### config.mk
export PLATFORM = ihp-sg13g2
export DESIGN_NAME = sd_img_server_flat
export DESIGN_NICKNAME = d
export VERILOG_FILES = /design/src/rtl/sd_img_pkg.sv /design/src/rtl/sd_img_server_if.sv /design/src/rtl/sd_img_server.sv /design/src/flat_wrapper.sv
export SDC_FILE = /design/constraint.sdc
export NUM_CORES = 1
export LEC_CHECK = 0
export BUFFER_PORTS_ARGS = -buffer_cell sg13g2_buf_2
export CAP_MARGIN = 20
export CORE_MARGIN = 24
export CORE_UTILIZATION = 59
export CTS_CLUSTER_DIAMETER = 50
export CTS_CLUSTER_SIZE = 7
export DETAILED_ROUTE_END_ITERATION = 12
export PLACE_DENSITY = 0.88
export SYNTH_ARGS = -nofsm -noshare
export SYNTH_HDL_FRONTEND = slang
export SYNTH_SLANG_ARGS = --single-unit
### constraint.sdc
create_clock -name clk_sys_i -period 2.4 [get_ports clk_sys_i]
set_input_delay 0.24 -clock clk_sys_i [delete_from_list [all_inputs] [get_ports clk_sys_i]]
set_output_delay 0.24 -clock clk_sys_i [all_outputs]
set_load 0.02 [all_outputs]
### src/rtl/sd_img_pkg.sv
// sd_img_pkg: shared state type and sector constants for the SDRAM-backed sector server.
package sd_img_pkg;

    localparam int unsigned SECTOR_BYTES = 512;
    localparam int unsigned IDX_W        = 9;
    localparam logic [IDX_W-1:0] LAST_IDX = IDX_W'(SECTOR_BYTES - 1);

    typedef enum logic [2:0] {
        StIdle,
        StRdMem,
        StRdPush,
        StWrAddr,
        StWrWait,
        StWrMem,
        StDone
    } state_e;

    // Number of sectors an image spans, counting a partial last sector as whole.
    function automatic logic [23:0] sector_count(input logic [31:0] size);
        logic [32:0] sum;
        sum = {1'b0, size} + 33'd511;
        return sum[32:9];
    endfunction

endpackage

### src/rtl/sd_img_server_if.sv
// sd_img_server_if: u765 sector handshake plus the SDRAM byte port, bundled.
interface sd_img_server_if;
    import sd_img_pkg::*;

    logic [31:0]      sd_lba;
    logic             sd_rd;
    logic             sd_wr;
    logic             sd_ack;
    logic [IDX_W-1:0] sd_buff_addr;
    logic [7:0]       sd_buff_dout;
    logic             sd_buff_wr;
    logic [7:0]       sd_buff_din;

    logic [24:0]      mem_addr;
    logic             mem_rd;
    logic             mem_wr;
    logic [7:0]       mem_dout;
    logic [7:0]       mem_din;
    logic             mem_ready;

    // slave: the sector server; master: the requester and SDRAM side.
    modport slave (
        input  sd_lba, sd_rd, sd_wr, sd_buff_din, mem_din, mem_ready,
        output sd_ack, sd_buff_addr, sd_buff_dout, sd_buff_wr,
        output mem_addr, mem_rd, mem_wr, mem_dout
    );

    modport master (
        output sd_lba, sd_rd, sd_wr, sd_buff_din, mem_din, mem_ready,
        input  sd_ack, sd_buff_addr, sd_buff_dout, sd_buff_wr,
        input  mem_addr, mem_rd, mem_wr, mem_dout
    );

endinterface

### src/rtl/sd_img_server.sv
// sd_img_server: serves 512-byte sectors to u765 from a disk image resident in SDRAM.
// Define SDIMG_WRITE_EN to build the write path; otherwise writes are acked and dropped.
module sd_img_server
    import sd_img_pkg::*;
#(
    parameter logic [24:0] IMG_BASE = 25'h0800000,
    parameter int unsigned BUF_LAT  = 2
) (
    input logic            clk_sys_i,
    input logic            reset_i,
    input logic [31:0]     img_size_i,
    sd_img_server_if.slave bus_io
);

    state_e           state_q;
    logic [15:0]      lba_q;
    logic [IDX_W-1:0] idx_q;
    logic             in_range_q;
    logic             ack_q;
    logic [IDX_W-1:0] buff_addr_q;
    logic [7:0]       buff_dout_q;
    logic             buff_wr_q;
    logic [24:0]      mem_addr_q;
    logic             mem_rd_q;

    logic [23:0]      n_sectors;
    logic             req_in_range;
    logic [24:0]      cur_addr;

    assign n_sectors    = sector_count(img_size_i);
    assign req_in_range = bus_io.sd_lba < {8'd0, n_sectors};
    // Only lba[15:0] reaches the address; the sum wraps at 25 bits.
    assign cur_addr     = IMG_BASE + {lba_q, idx_q};

`ifdef SDIMG_WRITE_EN
    localparam int unsigned WaitW = $clog2(BUF_LAT + 2);

    logic             mem_wr_q;
    logic [7:0]       mem_dout_q;
    logic [WaitW-1:0] wait_q;
`endif

    always_ff @(posedge clk_sys_i) begin
        if (reset_i) begin
            state_q     <= StIdle;
            lba_q       <= '0;
            idx_q       <= '0;
            in_range_q  <= 1'b0;
            ack_q       <= 1'b0;
            buff_addr_q <= '0;
            buff_dout_q <= '0;
            buff_wr_q   <= 1'b0;
            mem_addr_q  <= '0;
            mem_rd_q    <= 1'b0;
`ifdef SDIMG_WRITE_EN
            mem_wr_q    <= 1'b0;
            mem_dout_q  <= '0;
            wait_q      <= '0;
`endif
        end else begin
            buff_wr_q <= 1'b0;
            unique case (state_q)
                StIdle: begin
                    if (bus_io.sd_rd || bus_io.sd_wr) begin
                        lba_q      <= bus_io.sd_lba[15:0];
                        idx_q      <= '0;
                        in_range_q <= req_in_range;
                        ack_q      <= 1'b1;
                        state_q    <= bus_io.sd_rd ? StRdMem : StWrAddr;
                    end
                end
                StRdMem: begin
                    if (!in_range_q) begin
                        buff_addr_q <= idx_q;
                        buff_dout_q <= 8'hFF;
                        buff_wr_q   <= 1'b1;
                        state_q     <= StRdPush;
                    end else if (!mem_rd_q) begin
                        mem_rd_q   <= 1'b1;
                        mem_addr_q <= cur_addr;
                    end else if (bus_io.mem_ready) begin
                        mem_rd_q    <= 1'b0;
                        buff_addr_q <= idx_q;
                        buff_dout_q <= bus_io.mem_din;
                        buff_wr_q   <= 1'b1;
                        state_q     <= StRdPush;
                    end
                end
                StRdPush: begin
                    if (idx_q == LAST_IDX) begin
                        ack_q   <= 1'b0;
                        state_q <= StDone;
                    end else begin
                        idx_q   <= idx_q + 1'b1;
                        state_q <= StRdMem;
                    end
                end
`ifdef SDIMG_WRITE_EN
                StWrAddr: begin
                    buff_addr_q <= idx_q;
                    wait_q      <= '0;
                    state_q     <= StWrWait;
                end
                StWrWait: begin
                    // Requester RAM needs BUF_LAT cycles after the address moves.
                    if (wait_q == WaitW'(BUF_LAT)) begin
                        mem_dout_q <= bus_io.sd_buff_din;
                        state_q    <= StWrMem;
                    end else begin
                        wait_q <= wait_q + 1'b1;
                    end
                end
                StWrMem: begin
                    if (in_range_q && !mem_wr_q) begin
                        mem_wr_q   <= 1'b1;
                        mem_addr_q <= cur_addr;
                    end else if (!in_range_q || bus_io.mem_ready) begin
                        mem_wr_q <= 1'b0;
                        if (idx_q == LAST_IDX) begin
                            ack_q   <= 1'b0;
                            state_q <= StDone;
                        end else begin
                            idx_q   <= idx_q + 1'b1;
                            state_q <= StWrAddr;
                        end
                    end
                end
`else
                StWrAddr: begin
                    // Write requests only step through the sector; nothing reaches SDRAM.
                    buff_addr_q <= idx_q;
                    if (idx_q == LAST_IDX) begin
                        ack_q   <= 1'b0;
                        state_q <= StDone;
                    end else begin
                        idx_q <= idx_q + 1'b1;
                    end
                end
`endif
                StDone: begin
                    ack_q <= 1'b0;
                    if (!bus_io.sd_rd && !bus_io.sd_wr) begin
                        state_q <= StIdle;
                    end
                end
                default: state_q <= StIdle;
            endcase
        end
    end

    assign bus_io.sd_ack       = ack_q;
    assign bus_io.sd_buff_addr = buff_addr_q;
    assign bus_io.sd_buff_dout = buff_dout_q;
    assign bus_io.sd_buff_wr   = buff_wr_q;
    assign bus_io.mem_addr     = mem_addr_q;
    assign bus_io.mem_rd       = mem_rd_q;
`ifdef SDIMG_WRITE_EN
    assign bus_io.mem_wr       = mem_wr_q;
    assign bus_io.mem_dout     = mem_dout_q;
`else
    assign bus_io.mem_wr       = 1'b0;
    assign bus_io.mem_dout     = 8'h00;
`endif

endmodule

### src/flat_wrapper.sv
// flat-port wrapper written by rule: the top's interface ports become plain ports
module sd_img_server_flat import sd_img_pkg::*;
#(
    parameter logic [24:0] IMG_BASE = 25'h0800000,
    parameter int unsigned BUF_LAT  = 2
)
  (clk_sys_i, reset_i, img_size_i, bus_io_sd_lba, bus_io_sd_rd, bus_io_sd_wr, bus_io_sd_buff_din, bus_io_mem_din, bus_io_mem_ready, bus_io_sd_ack, bus_io_sd_buff_addr, bus_io_sd_buff_dout, bus_io_sd_buff_wr, bus_io_mem_addr, bus_io_mem_rd, bus_io_mem_wr, bus_io_mem_dout);
  sd_img_server_if bus_io_i ();
  input logic clk_sys_i;
  input logic reset_i;
  input logic [31:0] img_size_i;
  input wire logic [$bits(bus_io_i.sd_lba)-1:0] bus_io_sd_lba;
  input wire logic [$bits(bus_io_i.sd_rd)-1:0] bus_io_sd_rd;
  input wire logic [$bits(bus_io_i.sd_wr)-1:0] bus_io_sd_wr;
  input wire logic [$bits(bus_io_i.sd_buff_din)-1:0] bus_io_sd_buff_din;
  input wire logic [$bits(bus_io_i.mem_din)-1:0] bus_io_mem_din;
  input wire logic [$bits(bus_io_i.mem_ready)-1:0] bus_io_mem_ready;
  output wire logic [$bits(bus_io_i.sd_ack)-1:0] bus_io_sd_ack;
  output wire logic [$bits(bus_io_i.sd_buff_addr)-1:0] bus_io_sd_buff_addr;
  output wire logic [$bits(bus_io_i.sd_buff_dout)-1:0] bus_io_sd_buff_dout;
  output wire logic [$bits(bus_io_i.sd_buff_wr)-1:0] bus_io_sd_buff_wr;
  output wire logic [$bits(bus_io_i.mem_addr)-1:0] bus_io_mem_addr;
  output wire logic [$bits(bus_io_i.mem_rd)-1:0] bus_io_mem_rd;
  output wire logic [$bits(bus_io_i.mem_wr)-1:0] bus_io_mem_wr;
  output wire logic [$bits(bus_io_i.mem_dout)-1:0] bus_io_mem_dout;
  assign bus_io_i.sd_lba = bus_io_sd_lba;
  assign bus_io_i.sd_rd = bus_io_sd_rd;
  assign bus_io_i.sd_wr = bus_io_sd_wr;
  assign bus_io_i.sd_buff_din = bus_io_sd_buff_din;
  assign bus_io_i.mem_din = bus_io_mem_din;
  assign bus_io_i.mem_ready = bus_io_mem_ready;
  assign bus_io_sd_ack = bus_io_i.sd_ack;
  assign bus_io_sd_buff_addr = bus_io_i.sd_buff_addr;
  assign bus_io_sd_buff_dout = bus_io_i.sd_buff_dout;
  assign bus_io_sd_buff_wr = bus_io_i.sd_buff_wr;
  assign bus_io_mem_addr = bus_io_i.mem_addr;
  assign bus_io_mem_rd = bus_io_i.mem_rd;
  assign bus_io_mem_wr = bus_io_i.mem_wr;
  assign bus_io_mem_dout = bus_io_i.mem_dout;
  sd_img_server #(.IMG_BASE(IMG_BASE), .BUF_LAT(BUF_LAT)) u_core (.clk_sys_i(clk_sys_i), .reset_i(reset_i), .img_size_i(img_size_i), .bus_io(bus_io_i));
endmodule
==> results of run 1 <==
[area by class of cell]
class / instances / area share [%]
Timing Repair Buffer: 155 / 12.7
Multi-Input combinational cell: 465 / 41.3
Clock buffer: 17 / 3.72
Inverter: 35 / 1.81
Tie cell: 83 / 5.71
Sequential cell: 74 / 34.4
Clock inverter: 6 / 0.310
[flip-flops by register name, summed over array words and instances (netlist names)]
signal and count:
u_core.bus_io.sd_ack 1, u_core.bus_io.sd_buff_addr 9, u_core.in_range_q 1, u_core.lba_q 16, u_core.bus_io.mem_rd 1, u_core.idx_q 9
u_core.state_q 3, u_core.bus_io.mem_addr 25, u_core.bus_io.sd_buff_dout 8, u_core.bus_io.sd_buff_wr 1
[worst max-delay path: cells and delay by family]
kind | cells | cell delay (ps)
AO/OA/AOI/OAI | 4 | 500
buffers and inverters | 2 | 250
AND/OR/NAND/NOR | 5 | 930
[layout by cell type, fill, tap and decap left out]
cell type  netlist  final
nand2b_1        15     15
dfrbpq_1        74     74
and3_1           4      4
a21oi_1         72     72
buf_2            6    121
o21ai_1         37     37
nor3_2           1      1
tielo            1      9
a221oi_1        18     18
nand3_1         17     17
xnor2_1          9      9
nor3_1          15     15
nand4_1         14     14
nand2b_2         2      2
nand3b_1         3      3
inv_1           35     41
nor4_2           4      4
buf_1           37     34
buf_4            3      1
nand2_2          1      1
nor2_1          40     40
nor2b_1         15     15
tiehi            1     74
mux2_1           2      2
or3_1            3      3
a22oi_1         12     12
nor4_1          15     15
and2_1          16     16
xor2_1           6      6
nand2_1        126    126
a21o_1           5      5
or2_1            5      5
or4_1            2      2
and4_1           5      5
buf_8            6     16
or3_2            1      1
[worst min-delay path by stage]
stage,slack (ps),start,end
5_1_grt,50,bus_io_mem_din[4],u_core.bus_io.sd_buff_dout[4]$_SDFFE_PP0P_
2_1_floorplan,270,u_core.lba_q[1]$_SDFFE_PP0P_,u_core.bus_io.mem_addr[10]$_SDFFE_PP0P_
4_1_cts,70,reset_i,u_core.bus_io.sd_buff_dout[4]$_SDFFE_PP0P_
3_5_place_dp,290,u_core.lba_q[9]$_SDFFE_PP0P_,u_core.bus_io.mem_addr[18]$_SDFFE_PP0P_
3_3_place_gp,280,u_core.lba_q[5]$_SDFFE_PP0P_,u_core.bus_io.mem_addr[14]$_SDFFE_PP0P_
6_report,70,reset_i,u_core.bus_io.sd_buff_dout[4]$_SDFFE_PP0P_
[cell families after synthesis]
family | after synthesis | share of synthesized area [%]
simple gates | 304 | 30.6
flops | 74 | 41.7
other cells | 2 | 0.167
mux | 2 | 0.417
xor+xnor | 15 | 2.50
compound gates | 144 | 16.6
buf+inv | 87 | 8.03
[power groups by stage]
stage | Clock (mW) | Combinational [mW] | Sequential, mW
after floorplan | 0 | 0.235 | 1.79
after global placement | 0 | 0.345 | 1.79
final | 0.831 | 0.369 | 1.77
after global routing | 0.896 | 0.410 | 1.77
after detailed placement | 0 | 0.362 | 1.79
after CTS | 0.848 | 0.364 | 1.77
[through the flow]
| step | std cells | setup slack [ps] | instance area (um^2) | utilization, % | hold slack [ps] |
|---|---|---|---|---|---|
| 2_1_floorplan | 709 | 710 | 9280 | - | 273 |
| 3_3_place_gp | 812 | 441 | 10100 | 71.4 | 280 |
| 3_5_place_dp | 812 | 353 | 10100 | 71.4 | 287 |
| 4_1_cts | 835 | 695 | 10500 | 74.4 | 69.6 |
| 5_1_grt | 835 | 564 | 10500 | 74.4 | 50.8 |
| 6_report | 835 | 644 | 10500 | 74.4 | 74.6 |
[layer usage]
metal	up-vias	track usage, %	wire length, um
Metal1	2524	-	-
Metal2	2164	23.6	10500
Metal3	176	12.7	7650
Metal4	0	0.0314	716
Metal5	-	0	0
==> flow_summary.ini, run 1 <==
[synth]
yosys.area.top_type = dfrbpq_1
synth_common_cells = 126 x nand2_1, 74 x dfrbpq_1, 72 x a21oi_1, 40 x nor2_1
ys.flop_type = dfrbpq_1
syn_area_per_cell_um2 = 13.8
yosysUniqueCellTypes = 36
ys_seq_area_share_pct = 41.7
yosysTopAreaCellShare_pct = 41.7
yosysMostFrequentCell = nand2_1
syn_inst = 628
synth_warnings = 1
syn-cell-area_um2 = 8700
ys_top_cells_by_area = dfrbpq_1 42%, nand2_1 11%, a21oi_1 7.5%, o21ai_1 3.9%, nor2_1 3.3%
ys_ff_latch = 74

[timing]
finalCritPeriodShare_pct = 73.2
final.setup.tns_ps = 0
finalHoldViolCount = 0
rsz0062_at_grt = no
setup_viol_count_final = 0
relSlewSlack_pct = 83.7
post-route-min-period_ps = 1760
clock_skew_ps = 6.31
worst_slew_pin_slew_ps = 408
final_max_slew_viol_count = 0
fmax_mhz = 570
drv_fanout = 1

[worst_setup_path]
timing_worst_setup_path_type = input pin to flop
cpMaxStageDelayCell = nand4_1
crit_required_ps = 2590
worstPathArrival_ps = 1940
path_cells = buf_2 > and3_1 > nand4_1 > buf_1 > nand2b_2 > o21ai_1 > nand4_1 > a221oi_1 > or4_1 > o21ai_1 > a221oi_1
startpoint = img_size_i[11]
crit_end = u_core.in_range_q$_SDFFE_PP0P_
crit_path_end_kind = flop
cp-start-kind = input pin
cp_max_fo = 6
reg2reg_depth = 9
max_stage_delay_ps = 300
worstReg2RegStart = u_core.idx_q[1]$_SDFFE_PP0P_
r2r_setup_slack_ps = 780
r2r-end = u_core.idx_q[3]$_SDFFE_PP0P_

[floorplanning]
io_pins = 139
rows = 31
fp.dieW_um = 169
die_h_um = 169
core_um2 = 14200
fp.dieArea_um2 = 28700
start_util_pct = 61.4
tapCellCount = 0

[flow_run]
maxCapViolations = 0

[clock_tree]
hold_buffers = 0
cts_sinks = 74
cts_buffers = 17
post-cts-setup-buffer-count = 0
clkTransAtPathRegs_ps = 30
cts-root-buf = buf_4
cts_max_level = 4
clock_latency_ps = 330
cts.path.max_buffers = 2
post_cts_resized = 0
tritoncts = done

[grt]
grt_pass1_wl_mm = 29.4
grt_util_all_layers_pct = 8.78
grt_pass1_vias = 4747
antenna_found_initial = 0
gr-total-overflow = 0
grt_start_max_net_pins = 17

[drt]
vias_per_cell = 5.83
wire_per_inst_um = 22.6
first_iter_violations = 339
routed_wirelength_mm = 18.8
drc_errors = 0
firstDrtPassIters = 5
ant_nets = 0
vias = 4864

[placed_design]
place_congestion = 0.554
io_buffers = 121
hpwl_mm = 15.7

[pwr]
p_leak_nw = 279
internal-power_mw = 2.39
sw_frac_of_total_pct = 19.4
vdd_drop_max_mv = 3.15
totalPowerFinal_mw = 2.97
p_sw_mw = 0.577
clockPowerShare_pct = 28.0
p_per_area_nw_per_um2 = 282
pwr-share-seq_pct = 59.6
combPwrFrac_pct = 12.4

[cells_and_area]
n_antenna_cell = 0
drive_gt1_share_pct = 17.6
num-fill-cells = 672
multi_input_area_um2 = 4360
layout.nets = 916
syn2layout_area_growth_pct = 21.3
seqCellArea_um2 = 3630

[min_path]
min_path_type = input pin to flop
holdPathStages = 2

[run_status]
outcome = complete, but fails checks
failed_checks = max-fanout violations
Note: power is estimated with default switching activity, not from simulation.
==> run 2, diff against run 1 <==
- ABC_AREA: default -> 1
- CORE_UTILIZATION: 59 -> 48
- PLACE_DENSITY: 0.88 -> 0.79
- clock period: 2.4 -> 1.6 ns (I/O delays scaled with it)
==> run 2 against run 1 <==
Net effect:
- the flow finishes with violations (max-fanout violations, negative setup slack)
- worst setup slack worse by 1000 ps
- die area up 4.1%
- total power is 59% higher
- cell count down 0.72%
- non-clock buffer count is 59 higher
- synthesized area fell by 14%
- via count fell by 14%
- final area down 3.1%
- combinational power up 95%
- hold slack lost 52 ps
- critical path depth up 12
==> flow_summary.ini, run 2 <==
[timing]
clock_skew_ps = 3.10
fmax_mhz = 502
layout_setup_ws_ps = -394
post-route-min-period_ps = 1990
relSlewSlack_pct = 85.0
drv_fanout = 1
fin_hold_ws_ps = 22.3
worst_slew_pin_slew_ps = 375
final.setup.tns_ps = -394
rsz0062_at_grt = yes
finalCritPeriodShare_pct = 125
finalHoldViolCount = 0
final_max_slew_viol_count = 0
setup_viol_count_final = 1

[synth]
ys.flop_type = dfrbpq_1
ys_top_cells_by_area = dfrbpq_1 48%, a21oi_1 11%, o21ai_1 7.8%, inv_1 6.0%, nand2_1 6.0%
syn_area_per_cell_um2 = 13.8
synth_common_cells = 89 x a21oi_1, 83 x inv_1, 74 x dfrbpq_1, 64 x o21ai_1, 62 x nand2_1
yosysUniqueCellTypes = 28
synth_warnings = 1
yosysMostFrequentCell = a21oi_1
ys_seq_area_share_pct = 48.5
yosys.area.top_type = dfrbpq_1
ys_ff_latch = 74
syn-cell-area_um2 = 7480
yosysTopAreaCellShare_pct = 48.5
syn_inst = 542

[floorplanning]
core_um2 = 15100
rows = 32
fp.dieArea_um2 = 29900
die_h_um = 173
fp.dieW_um = 173
start_util_pct = 49.5
tapCellCount = 0
io_pins = 139

[drt]
vias = 4196
ant_nets = 0
route.top_layer_used = Metal4
dr_wl_metal4_um = 522
wl_metal3_mm = 6.57
vias_per_cell = 5.06
firstDrtPassIters = 4
routed_wirelength_mm = 17.1
wire_per_inst_um = 20.6
wl_metal2_mm = 10.0
first_iter_violations = 260
drc_errors = 0

[pwr]
totalPowerFinal_mw = 4.73
p_leak_nw = 356
p_per_area_nw_per_um2 = 463
vdd_drop_max_mv = 12.5

[placed_design]
io_buffers = 121
dp_slack_ps = -728
place_congestion = 0.559
hpwl_mm = 14.0
place_inst = 787

[worst_setup_path]
worstPathArrival_ps = 2200
cpMaxStageDelayCell = nand4_1
crit_path_end_kind = flop
crit_required_ps = 1810
timing_worst_setup_path_type = input pin to flop
worstReg2RegStart = u_core.idx_q[1]$_SDFFE_PP0P_
cp-start-kind = input pin
max_stage_delay_ps = 190
path_cells = buf_2 > nor2_2 > nand2_2 > nor2b_1 > nand2_2 > nand4_1 > nor3_2 > nand4_1 > nor3_2 > nand4_1 > nor3_2 > nand3_1 > nor2_2 > nand4_1 > buf_2 > nand3_1 > nand2_1 > nor2_2 > nand2_1 > nor2_2 > nor2b_2 > nand2_2 > a21oi_2
r2r_setup_slack_ps = 130
r2r-end = u_core.state_q[1]$_SDFFE_PP0P_
reg2reg_depth = 20
cp_max_fo = 3

[cells_and_area]
n_antenna_cell = 0
final_common_cell = buf_2
final_cells = 829
layout.nets = 910
syn2layout_area_growth_pct = 36.6
drive_gt1_share_pct = 22.6
multi_input_area_um2 = 3210
largest_register_ffs = 25
num-fill-cells = 791
seqCellArea_um2 = 3630
final_cell_mix = 129 x buf_2, 88 x a21oi_1, 82 x inv_1

[min_path]
holdPathStages = 3
min_path_type = input pin to flop
hp-start = bus_io_mem_din[7]
hold_path_end = u_core.bus_io.sd_buff_dout[7]$_SDFFE_PP0P_

[grt]
grt_pass1_wl_mm = 26.5
antenna_found_initial = 0
grt_pass1_vias = 4316
grt_start_max_net_pins = 17
gr-total-overflow = 0
grt_util_all_layers_pct = 7.55

[clock_tree]
clock_latency_ps = 330
clkTransAtPathRegs_ps = 30
cts.path.max_buffers = 2
cts_sinks = 74
cts_buffers = 17
cts_max_level = 4
tritoncts = done
cts-root-buf = buf_4

[run_status]
failed_checks = max-fanout violations, negative setup slack
outcome = complete, but fails checks

[flow_run]
maxCapViolations = 0
==> run 2: cell types whose count changed after synthesis, sizes merged, moves of 9 or more <==
cell	before	now
a221oi	18	0
and2	16	2
nor2b	15	3
inv	35	83
nand2b	17	8
a21oi	72	91
nand2	127	67
buf	52	31
nor4	19	2
nor2	40	51
o21ai	37	64
==> run 2: worst max path at each step <==
stage	startpoint	to	slack [ps]	depth (start not counted)
after floorplan	img_size_i[7]	u_core.in_range_q$_SDFFE_PP0P_	-590	21
final	img_size_i[3]	u_core.in_range_q$_SDFFE_PP0P_	-390	23
after CTS	img_size_i[3]	u_core.in_range_q$_SDFFE_PP0P_	-360	27
after global routing	img_size_i[5]	u_core.in_range_q$_SDFFE_PP0P_	-580	24
after global placement	img_size_i[7]	u_core.in_range_q$_SDFFE_PP0P_	-610	21
after detailed placement	img_size_i[3]	u_core.in_range_q$_SDFFE_PP0P_	-730	22
==> run 2: layer usage <==
metal,vias to the layer above,global-route usage (%)
Metal2,1797,20.5
Metal3,98,10.8
Metal1,2301,-
Metal4,0,0.0438
Metal5,-,0
==> run 2: repair_timing <==
action / CTS / global route
gates resized for setup: 8 / 20
hold buffers: 2 / 4
hold endpoints to repair: 3 / 4
pin swaps: 1 / 7
setup buffers: 3 / 10
setup endpoints to repair: 11 / 14
==> run 2: logic make-up (layout without fill, tap and decap cells) <==
group / Yosys count / in the layout / synth area share [%]
AOI/OAI and AO/OA: 160 / 160 / 19.7
xor gates and xnor gates: 11 / 11 / 2.14
buffers and inverters: 114 / 320 / 9.15
DFF: 74 / 74 / 48.5
other: 2 / 83 / 0.194
and+or+nand+nor: 181 / 181 / 20.4
==> run 2: metrics by stage <==
step	utilization, %	cell area, um^2
after floorplan	-	8070
after global placement	62.8	9490
after detailed placement	62.8	9490
after CTS	66.2	9990
after global routing	67.7	10200
final	67.7	10200
==> run 2: cell type report <==
type	instances	area share (%)
multi-input combinational	352	31.4
tie	83	5.90
inverter	83	4.58
timing repair buffer	214	18.4
clock inverter	6	0.320
sequential	74	35.5
clock buffer	17	3.84
==> run 2: report_power, final <==
group	internal [mW]	switching [mW]	total, mW
Sequential	2.71	0.0508	2.76
Combinational	0.289	0.430	0.720
Clock	0.763	0.481	1.24
Total	3.77	0.963	4.73
==> run 2: worst max-delay path: cells and delay by family <==
| family | cells | cell delay [ps] |
|---|---|---|
| AND/OR/NAND/NOR | 20 | 1820 |
| AO/OA/AOI/OAI | 1 | 40 |
| buffers and inverters | 2 | 180 |
